<file path="src/rtl/sample_feeder.sv">
// Paces a sample FIFO into a serial filter: one din/val_in strobe every Num_coef cycles at most.
// Empty-FIFO write reaches din one edge later; s_ready drops only when the FIFO is full.
module sample_feeder #(
  parameter int Win      = 16,
  parameter int Num_coef = 17,
  parameter int DEPTH    = 8
) (
  input  logic                     clk,
  input  logic                     rst,
  input  logic [Win-1:0]           s_data,
  input  logic                     s_valid,
  output logic                     s_ready,
  output logic [Win-1:0]           din,
  output logic                     val_in,
  output logic [$clog2(DEPTH):0]   level,
  output logic                     ovf
);

  localparam int AW = $clog2(DEPTH);
  localparam int LW = AW + 1;
  localparam int GW = (Num_coef > 1) ? $clog2(Num_coef) : 1;
  localparam logic [LW-1:0] FULL_LVL = LW'(DEPTH);
  localparam logic [GW-1:0] GAP_LOAD = GW'(Num_coef - 1);

  typedef enum logic {IDLE, HOLD} state_t;

  state_t          state, state_nx;
  logic [GW-1:0]   gcnt, gcnt_nx;
  logic            issue;
  logic            wr_en;
  logic [AW-1:0]   wr_ptr, rd_ptr;
  logic [Win-1:0]  mem [DEPTH];

  always_ff @(posedge clk or posedge rst) begin
    if (rst) begin
      state <= IDLE;
      gcnt  <= '0;
    end else begin
      state <= state_nx;
      gcnt  <= gcnt_nx;
    end
  end

  always_comb begin
    state_nx = state;
    gcnt_nx  = gcnt;
    case (state)
      IDLE: begin
        if (issue && (Num_coef > 1)) begin
          state_nx = HOLD;
          gcnt_nx  = GAP_LOAD;
        end
      end
      HOLD: begin
        gcnt_nx = gcnt - GW'(1);
        if (gcnt == GW'(1)) state_nx = IDLE;
      end
      default: begin
        state_nx = IDLE;
        gcnt_nx  = '0;
      end
    endcase
  end

  // Issue decision uses pre-edge occupancy, so a sample written this edge cannot bypass.
  always_comb begin
    issue   = (state == IDLE) && (level != '0);
    s_ready = (level != FULL_LVL);
    wr_en   = s_valid && s_ready;
  end

  always_ff @(posedge clk) begin
    if (wr_en) mem[wr_ptr] <= s_data;
  end

  always_ff @(posedge clk or posedge rst) begin
    if (rst) begin
      wr_ptr <= '0;
      rd_ptr <= '0;
      level  <= '0;
      din    <= '0;
      val_in <= 1'b0;
      ovf    <= 1'b0;
    end else begin
      val_in <= issue;
      if (wr_en) wr_ptr <= wr_ptr + AW'(1);
      if (issue) begin
        rd_ptr <= rd_ptr + AW'(1);
        din    <= mem[rd_ptr];
      end
      case ({wr_en, issue})
        2'b10:   level <= level + LW'(1);
        2'b01:   level <= level - LW'(1);
        default: level <= level;
      endcase
      if (s_valid && !s_ready) ovf <= 1'b1;
    end
  end

endmodule

</file>
<file path="config.mk">
export PLATFORM = ihp-sg13g2
export DESIGN_NAME = sample_feeder
export DESIGN_NICKNAME = d
export VERILOG_FILES = /design/src/rtl/sample_feeder.sv
export SDC_FILE = /design/constraint.sdc
export NUM_CORES = 1
export LEC_CHECK = 0
export BUFFER_PORTS_ARGS = -buffer_cell sg13g2_buf_1
export CORE_UTILIZATION = 60
export DETAILED_ROUTE_END_ITERATION = 10
export GPL_TIMING_DRIVEN = 0
export PLACE_DENSITY = 0.89
export RECOVER_POWER = 25
export SYNTH_ARGS = -nofsm -noshare
export SYNTH_HDL_FRONTEND = slang
export SYNTH_SLANG_ARGS = --single-unit
</file>
<file path="constraint.sdc">
create_clock -name clk -period 1.4 [get_ports clk]
set_input_delay 0.35 -clock clk [delete_from_list [all_inputs] [get_ports clk]]
set_output_delay 0.35 -clock clk [all_outputs]
set_load 0.02 [all_outputs]
</file>
Word-level counts from Yosys, hierarchy flattened
Memory sizes are Yosys's and may differ from the RTL's. A register that Yosys moved wholly into a read port is not among the register bits.
Cells that the tools add are included.

storage, ports and cells
  logic and storage cells = 33
  bits in registers = 18
  output and inout bits = 23
  memory bits (writable) = 128
  memories kept = 1

cells by class
  bitwise operators = 1
  equality and inequality tests = 5
  mux-type cells = 8
  reduce and logical (&&, ||, !) cells = 6
  $add $sub $neg = 5

memories
  name  depth  bits a word  read ports  clocked after Yosys merged registers in  write ports  line  RTL
  mem   8      16           1           1                                        1            32    logic [Win-1:0] mem [DEPTH];

operator list
  cell                                                 number
  case mux 5 bit (2 select lines)                      1
  case mux 4 bit (2 select lines)                      1
  adder 3 x 1 -> 3 bit, second input constant          2
  equality test 5 x 1 -> 1 bit, second input constant  1
  two-way mux 5 bit                                    1
  subtractor 5 x 1 -> 5 bit, second input constant     1
  adder 4 x 1 -> 4 bit, second input constant          1
  two-way mux 1 bit                                    4
  != test 4 bit, second input constant                 1
  nonzero test 4 bit                                   1
  subtractor 4 x 1 -> 4 bit, second input constant     1
  logical AND 1 bit                                    3
  equality test 2 x 1 -> 1 bit, second input constant  1
  equality test 2 bit, second input constant           1
  != test 2 bit, second input constant                 1
  case mux 1 bit (2 select lines)                      1
  nonzero test 2 bit                                   1
  logical NOT 1 bit                                    1
  NOT 1 bit                                            1

Longest topological paths before layout
Gate-level depths: netlist of run 1.

  depth in word-level cells = 4
  depth in mapped cells = 8

Worst setup path after synthesis of run 1
Ideal clock, no wire load.

  path type = input-to-reg
  from = input s_valid
  to = memory mem[0][10]
  required time = 1.278 ns
  arrival time = 1.134 ns
  path buffers = 4
  stages = 8
  setup time = 0.122 ns
  path slack = 0.144 ns
  cell sequence = buf_2 -> inv_2 -> a21o_1 -> buf_4 -> nor4_2 -> buf_4 -> buf_8 -> mux2_1

between the ends
  longest elaborated chain between the ends = 3

RTL lines
  what                                     line  RTL
  start, declared                          11    input logic s_valid,
  logical AND 1 bit                        69    wr_en = s_valid && s_ready;
  two-way mux 1 bit                        73    if (wr_en) mem[wr_ptr] <= s_data;
  two-way mux 1 bit (implied by the code)  73
  end, declared                            32

No other way between the ends.

==> results.yml, run 1 <==
routing:
  drtIter0Drc: 362
  antenna_left: 0
  num_vias: 4870
  wl_per_cell_um: 35.22
  route.metal4.wl_um: 1017
  drc_errors: 0
  metal3_length_um: 11350
  drt-total-wl_um: 27050
  route.layer.metal2.wl_um: 14660
  avgViaCountPerCell: 6.341
  drt-pass1-iter-count: 4
pwr:
  totalPowerFinal_mw: 21.36
  ir_worst_vdd_v: 0.01725
  p_per_area_nw_per_um2: 1252
  p_leak_nw: 494.8
cells_and_area:
  drive_gt1_share_pct: 15.23
  finish.instance_area_sq_um: 17060
  diodes: 0
  instances_no_fill: 768
  area_delta_synth_final_pct: 23.35
  final_common_cell: "mux2_1"
  nets: 787
  layout_common_cells: "mux2_1, dfrbpq_1, tiehi, buf_1, buf_8"
logic_synthesis:
  synth_area_sq_um: 13830
  synth_compound_gate_area_share_pct: 1.220
  muxShareOfSynthArea_pct: 32.21
  synth_comb_area_leader: "multiplexers"
  postSynthCellCount: 523
  yosys_warnings: 1
  synthDistinctLibCells: 30
  synth-xor-area-share_pct: 0.7345
  synthSimpleGateAreaFrac_pct: 3.227
  syn_avg_cell_area_sq_um: 26.45
  seq_area_frac_synth_pct: 57.37
  ys_ff_latch: 162
worst_setup_path:
  cp_max_fo: 8
  crit_type: "reg2reg"
  worstPathCellList: "buf_2, buf_4, buf_2, buf_4, mux4_1, mux2_1"
  reg2reg_to: "din[12]"
  reg2regPathDepth: 6
  cp_data_arrival_time_ps: 1590
  cp_top_family: "buffers and inverters"
  critPathBufInv: 4
  cp_slowest_stage_delay_ps: 270
  cp.depth: 6
  critPathLaunchType: "flip-flop"
  r2r_slack_ps: 50
  crit_slowest_cell: "mux4_1"
  cp-end-kind: "flip-flop"
  r2r-start: "rd_ptr[1]"
  cp.required_ps: 1640
min_path:
  hold_start: "s_valid"
  min_path_type: "in2reg"
  min_path_cells: 3
  min_to: "ovf"
sta:
  max_slew_margin_pct: 87.06
  rsz0062_at_grt: "yes"
  fin_crit_ps: 1345
  fmax_mhz: 743.3
  setup-violations-final: 0
  drv_fanout: 1
  worstMarginPinSlew_ps: 324.4
  fin_skew_ps: 10.97
  finalHoldViolCount: 0
  slew_violations: 0
  finalCritPeriodShare_pct: 96.10
  fin_setup_tns_ps: 0
grt:
  gr-total-overflow: 0
  grt_pass1_vias: 5123
  grt_pass1_wl_um: 40150
  grtUsageTotal_pct: 10.62
  grt_max_degree: 17
  antenna_found_initial: 0
die:
  rows: 39
  die_y_um: 186.8
  initial_core_util_pct: 62.06
  die_area_sq_um: 34910
  num_io_pins: 42
  dieWidth_um: 186.8
  taps: 0
  core_area_sq_um: 22290
placed_design:
  dp.final_hpwl_um: 17480
  place_congestion: 0.4540
  io_buffers: 24
  dpl_cell_area_sq_um: 15140
  place_inst: 703
clock_network:
  cts_buffer_depth: 3
  numCtsBuffers: 49
  cts_tree: "built"
  clock_latency_ps: 370
  cts.sinks: 162
  path_clk_slew_ps: 20
  cts_root_buffer: "buf_8"
  cts_max_level: 5
run_status:
  violations: "fanout limit"
  status: "complete, but fails checks"
run:
  drv_cap: 0
==> timing repair <==
action,4_1_cts,5_1_grt
setup buffers,5,10
setup endpoints to repair,90,75
gates resized for setup,46,13
pin swaps,3,6
hold buffers,0,0
hold endpoints to repair,0,0
==> area by class of cell <==
| cell class | instances | area, sq um |
|---|---|---|
| clock buffer | 49 | 1504 |
| buffer | 56 | 700.4 |
| multi-input combinational | 296 | 5180 |
| sequential | 162 | 7938 |
| inverter | 7 | 39.92 |
| tie | 128 | 929.0 |
| fill | 759 | 5227 |
| timing repair buffer | 68 | 760.2 |
| clock inverter | 2 | 10.89 |
==> flip-flops by register name, indices dropped and copies added, names as in the netlist <==
name,flops
mem,128
din,16
gcnt,5
level,4
rd_ptr,3
wr_ptr,3
ovf,1
state,1
val_in,1
==> per-stage QoR <==
step                worst slack (ps)  utilization, %  hold slack [ps]
floorplan                      144.0               -            267.9
CTS                           0.5979           75.95            196.8
global route                  -2.635           76.55            204.7
global placement              -185.9           66.98            275.5
finish                         54.63           76.55            222.5
detailed placement            -400.6           67.92            283.3
==> logic make-up after synthesis <==
family                 count (synthesis)
XOR/XNOR                               7
AND/OR/NAND/NOR                       44
flip-flops                           162
multiplexers                         228
other                                  1
AO/OA/AOI/OAI                         17
buffers and inverters                 64
==> Yosys cell counts <==
cell type  count  area, sq um
a21o_1         1        12.70
a21oi_1        6        54.43
a21oi_2        1        14.52
a221oi_1       1        14.52
buf_1         25        181.4
buf_2         11        99.79
buf_4         11        159.7
buf_8         10        235.9
dfrbpq_1     162         7936
inv_1          6        32.66
inv_2          1        7.258
mux2_1       212         3847
mux4_1        16        609.6
nand2_1        9        65.32
nand2b_1       2        18.14
nand3_1        3        27.22
nand3b_1       1        12.70
nand4_1        7        76.20
nor2_1         6        43.55
nor2_2         1        10.89
nor2b_1        6        54.43
nor2b_2        1        12.70
nor3_1         2        18.14
nor4_1         1        10.89
nor4_2         4        87.09
o21ai_1        8        72.58
or2_1          1        9.072
tiehi          1        7.258
xnor2_1        6        87.09
xor2_1         1        14.52
==> report_power, final <==
group          switching, mW  total (mW)  internal, mW
Combinational           2.49        6.16          3.67
Clock                   1.56        4.95          3.39
Sequential             0.836        10.2          9.41
Total                   4.89        21.4          16.5
==> worst max-delay path by stage <==
stage / slack (ps) / from / end
after floorplan: 140 / s_valid / mem[0][10]
after global placement: -190 / rst / din[0]
after detailed placement: -400 / level[2] / mem[5][9]
after CTS: 0.6 / level[2] / mem[2][10]
after global routing: -3 / rd_ptr[0] / din[4]
final: 50 / rd_ptr[1] / din[12]
==> worst register-to-register path, stage by stage (launching register included) <==
cell	delay, ps
dfrbpq_1	180
buf_2	90
buf_4	180
buf_2	170
buf_4	210
mux4_1	270
mux2_1	130
==> layer usage <==
metal	global-route usage, %	vias up	share of wire, %
Metal5	0	-	0.089
Metal4	0.5133	5	3.8
Metal3	16.13	141	42
Metal2	27.01	2331	54
Metal1	-	2393	-
No activity file was read; power rests on OpenSTA's default activity.
==> run 2: changes to the inputs <==
--- a/config.mk
+++ b/config.mk
@@ -5,6 +5,7 @@
 export SDC_FILE = /design/constraint.sdc
 export NUM_CORES = 1
 export LEC_CHECK = 0
+export ABC_AREA = 1
 export BUFFER_PORTS_ARGS = -buffer_cell sg13g2_buf_1
 export CORE_UTILIZATION = 60
 export DETAILED_ROUTE_END_ITERATION = 10
==> run 2 against run 1 <==
The flow finishes with violations (fanout limit, setup timing); design area up 1.1%; count of clock-buffer cells in the layout unchanged; hold slack worse by 41 ps; routed wire length up 71%; core utilization up 2.1 points; critical path depth up 3; final cell count up 45%; sequential share of layout area down 0.45 points; fmax down 6.3%; critical endpoint is now din[13]; largest cell class unchanged.
==> results.yml, run 2 <==
routing:
  drc_errors: 0
  drt-pass1-iter-count: 5
  avgViaCountPerCell: 7.661
  drtIter0Drc: 1279
  num_vias: 8519
  drt-total-wl_um: 46330
  wl_per_cell_um: 41.66
  antenna_left: 0
sta:
  finalHoldViolCount: 0
  setup_slack_ps: -35.64
  drv_fanout: 1
  max_slew_margin_pct: 86.71
  setup-violations-final: 10
  fin_skew_ps: 22.06
  fin_crit_ps: 1436
  fmax_mhz: 696.6
  fin_setup_tns_ps: -207.8
  rsz0062_at_grt: "yes"
  slew_violations: 0
  worstMarginPinSlew_ps: 333.2
  finalCritPeriodShare_pct: 102.5
grt:
  grt_pass1_vias: 7319
  grt_max_degree: 17
  grtUsageTotal_pct: 15.49
  grt_pass1_wl_um: 57810
  antenna_found_initial: 0
  gr-total-overflow: 0
logic_synthesis:
  synth_area_sq_um: 13400
  synth-xor-area-share_pct: 0.8668
  synth_compound_gate_area_share_pct: 17.27
  yosys_warnings: 1
  muxShareOfSynthArea_pct: 0
  synthTopCellsByCount: "dfrbpq_1, o21ai_1, a21oi_1, nand2_1, inv_1"
  yosys.area.top_type: "dfrbpq_1"
  synthSimpleGateAreaFrac_pct: 15.49
  synth_comb_area_leader: "compound AO/OA/AOI/OAI gates"
  yosysMostFrequentCell: "dfrbpq_1"
  ys_ff_latch: 162
  syn_avg_cell_area_sq_um: 16.66
  ys.flop_type: "dfrbpq_1"
  synthDistinctLibCells: 23
  seq_area_frac_synth_pct: 59.24
  postSynthCellCount: 804
  synth_top_area_share_pct: 59.24
  synth_area_leaders: "dfrbpq_1, o21ai_1, a21oi_1, nand2_1, nor2_1"
pwr:
  clkPwrFrac_pct: 23.3
  p_sw_mw: 7.189
  p_int_mw: 14.84
  switching_share_pct: 32.63
  p_leak_nw: 476.5
  pwr-share-comb_pct: 29.8
  ir_worst_vdd_v: 0.01532
  p_per_area_nw_per_um2: 1277
  power_frac_seq_pct: 46.8
cells_and_area:
  drive_gt1_share_pct: 16.01
  seq_area_sq_um: 7947
  multiInputGateArea_sq_um: 4556
  regMostFlops: "mem"
  finish.instance_area_sq_um: 17250
  largest_register_ffs: 128
  top_regs: "mem: 128 flops, din: 16 flops, gcnt: 5 flops"
  fillCellCount: 637
  nets: 1131
  layout_common_cells: "dfrbpq_1, tiehi, o21ai_1, a21oi_1, nand2_1"
  area_delta_synth_final_pct: 28.74
  diodes: 0
  final_common_cell: "dfrbpq_1"
worst_setup_path:
  r2r_slack_ps: -40
  cp-end-kind: "flip-flop"
  cp_max_fo: 8
  cp_data_arrival_time_ps: 1670
  cp.required_ps: 1640
  crit_type: "reg2reg"
  critPathLaunchType: "flip-flop"
die:
  dieWidth_um: 184.4
  rows: 39
  core_area_sq_um: 21940
  num_io_pins: 42
  initial_core_util_pct: 61.08
  die_y_um: 184.4
  taps: 0
  die_area_sq_um: 34010
clock_network:
  clock_latency_ps: 390
  cts_max_level: 5
  path_clk_slew_ps: 30
  ctsHoldBuffers: 0
  cts.sinks: 162
  cts_root_buffer: "buf_8"
  cts_tree: "built"
  cts_buffer_depth: 3
  numCtsBuffers: 49
min_path:
  min_path_type: "in2reg"
placed_design:
  dpl_cell_area_sq_um: 15000
  dp.final_hpwl_um: 22410
  io_buffers: 41
  place_congestion: 0.4413
run:
  drv_cap: 0
run_status:
  status: "complete, but fails checks"
  violations: "fanout limit, setup timing"
==> run 2: cell types whose count changed in the layout (fill, tap and decap cells not counted), moves of 8 or more <==
| cell | before | now |
|---|---|---|
| mux4_1 | 16 | 0 |
| a21oi_1 | 6 | 106 |
| mux2_1 | 212 | 0 |
| buf_2 | 17 | 38 |
| buf_1 | 67 | 100 |
| buf_4 | 16 | 24 |
| o21ai_1 | 8 | 117 |
| nand3_1 | 3 | 49 |
| a21oi_2 | 1 | 15 |
| inv_1 | 8 | 77 |
| nor2_1 | 5 | 74 |
| nand2_1 | 8 | 101 |
| nand2_2 | 1 | 12 |
==> run 2: final timing paths <==
kind,startpoint,end,depth (start not counted)
min in group asynchronous,rst,val_in,2
setup / recovery,rd_ptr[0],din[13],9
hold reg to reg,din[5],din[5],2
max in group asynchronous,rst,level[2],5
setup reg to reg,rd_ptr[0],din[13],9
hold / removal,s_data[9],mem[4][9],3
==> run 2: metrics by stage <==
stage / hold WS, ps / worst slack, ps / std cells / power (mW) / utilization, %
5_1_grt: 146.2 / -66.03 / 1112 / 22.54 / 78.63
3_3_place_gp: 270.5 / -82.03 / 972 / 14.24 / 66.63
3_5_place_dp: 273.6 / -307.8 / 1025 / 14.78 / 68.39
6_report: 181.7 / -35.64 / 1112 / 22.03 / 78.63
2_1_floorplan: 262.6 / 61.71 / 931 / 13.03 / -
4_1_cts: 154.0 / 0.5657 / 1091 / 20.20 / 76.72
==> run 2: critical path, cell delays in order, from the launching register on <==
cell	delay, ps
dfrbpq_2	220
buf_8	100
buf_1	70
nor2_2	100
buf_1	150
buf_4	160
a22oi_1	130
nand3_1	100
nand3_1	170
o21ai_1	90
==> run 2: cell families after synthesis <==
group,Yosys count
AO/OA/AOI/OAI,246
XOR/XNOR,8
buffers and inverters,129
flip-flops,162
other,1
AND/OR/NAND/NOR,258
==> run 2: layer usage <==
metal | vias up | routed length (um) | global-route usage (%)
Metal1 | 3289 | - | -
Metal2 | 3943 | 18420 | 39.47
Metal3 | 1191 | 16530 | 20.72
Metal4 | 96 | 10800 | 4.358
Metal5 | - | 575 | 0
==> run 2: area by class of cell <==
type	count	share of cell area (%)
Clock buffer	49	8.721
Inverter	78	2.514
Sequential cell	162	46.08
Timing Repair Buffer	133	7.816
Buffer	48	3.009
Multi-Input combinational cell	512	26.41
Tie cell	128	5.386
Clock inverter	2	0.06312
==> run 2: power groups by stage <==
stage          Clock [mW]  Combinational, mW  Sequential [mW]
6_report             5.14               6.58             10.3
2_1_floorplan           0               3.05             9.97
4_1_cts              4.91               5.24             10.1
5_1_grt              5.28               6.88             10.4
3_5_place_dp            0               4.78             10.0
3_3_place_gp            0               4.33             9.92
==> run 2: timing repair <==
| action | 4_1_cts | 5_1_grt |
|---|---|---|
| setup buffers | 16 | 23 |
| endpoints found under the setup margin | 132 | 133 |
| pin swaps | 8 | 16 |
| gates resized for setup | 58 | 54 |
==> run 3: changes to the inputs <==
--- a/config.mk
+++ b/config.mk
@@ -5,12 +5,11 @@
 export SDC_FILE = /design/constraint.sdc
 export NUM_CORES = 1
 export LEC_CHECK = 0
-export ABC_AREA = 1
 export BUFFER_PORTS_ARGS = -buffer_cell sg13g2_buf_1
-export CORE_UTILIZATION = 60
+export CORE_UTILIZATION = 45
 export DETAILED_ROUTE_END_ITERATION = 10
 export GPL_TIMING_DRIVEN = 0
-export PLACE_DENSITY = 0.89
+export PLACE_DENSITY = 0.71
 export RECOVER_POWER = 25
 export SYNTH_ARGS = -nofsm -noshare
 export SYNTH_HDL_FRONTEND = slang
==> run 3 against run 2 <==
The run ends with fanout limit unresolved; sequential cell count unchanged; critical path type unchanged; non-clock buffer count down 58; global-route usage down 7.7 points; clock skew down 17 ps.
==> results.yml, run 3 (synthesis gave the netlist of run 1 again) <==
run_status:
  status: "complete, but fails checks"
  violations: "fanout limit"
die:
  die_area_sq_um: 44240
  core_area_sq_um: 30380
  taps: 0
  num_io_pins: 42
  dieWidth_um: 210.3
  rows: 46
  die_y_um: 210.3
  initial_core_util_pct: 45.53
sta:
  worstMarginPinSlew_ps: 334.6
  fin_skew_ps: 4.685
  fmax_mhz: 748.0
  setup-violations-final: 0
  finalHoldViolCount: 0
  drv_fanout: 1
  fin_crit_ps: 1337
  slew_violations: 0
  hold_ws_ps: 235.5
  fin_setup_tns_ps: 0
  setup_slack_ps: 63.05
  finalCritPeriodShare_pct: 95.50
  max_slew_margin_pct: 86.65
grt:
  gr-total-overflow: 0
  grt_max_degree: 17
  antenna_found_initial: 0
  grt_pass1_vias: 5037
  grtUsageTotal_pct: 7.804
  grt_pass1_wl_um: 38240
pwr:
  p_leak_nw: 975.6
  ir_worst_vdd_v: 0.01377
  p_per_area_nw_per_um2: 1238
routing:
  wl_per_cell_um: 32.80
  drt-pass1-iter-count: 4
  drt-total-wl_um: 25160
  drc_errors: 0
  num_vias: 4556
  avgViaCountPerCell: 5.940
  antenna_left: 0
  drtIter0Drc: 196
clock_network:
  clock_latency_ps: 370
  cts_tree: "built"
  ctsHoldBuffers: 0
  cts.sinks: 162
  numCtsBuffers: 49
  cts_buffer_depth: 3
  path_clk_slew_ps: 30
  cts_root_buffer: "buf_8"
  cts_max_level: 5
cells_and_area:
  drive_gt1_share_pct: 15.25
  layout_common_cells: "mux2_1, dfrbpq_1, tiehi, buf_1, buf_8"
  regMostFlops: "mem"
  final_common_cell: "mux2_1"
  largest_register_ffs: 128
  top_regs: "mem: 128 flops, din: 16 flops, gcnt: 5 flops"
  post-route-util_pct: 56.08
  diodes: 0
  nets: 786
  area_delta_synth_final_pct: 23.16
worst_setup_path:
  reg2regPathDepth: 9
  cp_slowest_stage_delay_ps: 190
  critPathLaunchType: "flip-flop"
  cp.depth: 9
  critPathBufInv: 5
  cp-end-kind: "flip-flop"
  cp_data_arrival_time_ps: 1590
  crit_type: "reg2reg"
  crit_top_cell: "buf_8"
  reg2reg_to: "mem[4][6]"
  cp_max_fo: 6
  r2r_slack_ps: 60
  worstPathCellList: "buf_4, nor2_2, a21o_1, buf_8, nor4_2, buf_8, buf_16, buf_1, mux2_1"
  r2r-start: "level[1]"
  crit_slowest_cell: "nor4_2"
  cp.required_ps: 1650
  cp_top_family: "buffers and inverters"
placed_design:
  io_buffers: 24
  place_congestion: 0.4674
  dp.final_hpwl_um: 17920
  dp_slack_ps: -462.0
min_path:
  min_path_type: "in2reg"
  min_to: "ovf"
  min_path_cells: 3
  hold_start: "s_valid"
run:
  drv_cap: 0
run 3: cell types whose count changed in the layout (fill, tap and decap cells not counted), sizes merged, moves of 58 or more:
cell   delta
o21ai   -109
nor2     -72
buf      -58
nand2   -104
inv      -71
mux2    +212
a21oi   -114
run 3: area by class of cell:
cell class,instances,area (sq um)
Inverter,7,39.92
Timing Repair Buffer,68,731.2
Tie cell,128,929.0
Multi-Input combinational cell,296,5180
Clock inverter,2,10.89
Clock buffer,49,1504
Sequential cell,162,7940
Buffer,55,702.2
Fill cell,1510,13340
run 3: what timing repair did:
action,CTS,global route
gates resized for setup,49,11
hold endpoints to repair,0,0
endpoints found under the setup margin,91,71
setup buffers,6,8
gates cloned,0,0
pin swaps,3,5
run 3: tightest hold or removal path: stages:
cell and delay (ps):
buf_2 100, inv_2 50, o21ai_1 60
run 3: report_power, final:
| part | internal [mW] | switching [mW] |
|---|---|---|
| registers | 9.41 | 0.785 |
| clock network | 3.39 | 1.54 |
| logic | 3.64 | 2.33 |
run 3: metrics by stage:
step | std cells | total power [mW] | area [sq um]
after global routing | 767 | 21.93 | 17040
final | 767 | 21.09 | 17040
after CTS | 761 | 21.12 | 16930
after floorplan | 650 | 14.46 | 14750
after detailed placement | 704 | 15.95 | 15150
after global placement | 674 | 15.54 | 14930
run 3: metal layers:
layer / up-vias / wire (um) / GRT usage (%)
Metal5: - / 48 / 0
Metal4: 3 / 345 / 0.02007
Metal3: 77 / 10810 / 12.08
Metal2: 2104 / 13960 / 19.99
Metal1: 2372 / - / -
run 3: how the worst max path moves through the flow:
stage / start / slack (ps) / endpoint
after floorplan: s_valid / 140 / mem[0][10]
after global placement: rst / -210 / din[0]
after detailed placement: rd_ptr[1] / -460 / din[15]
after CTS: level[2] / 0.2 / mem[4][9]
after global routing: level[1] / -9 / mem[4][9]
final: level[1] / 60 / mem[4][6]
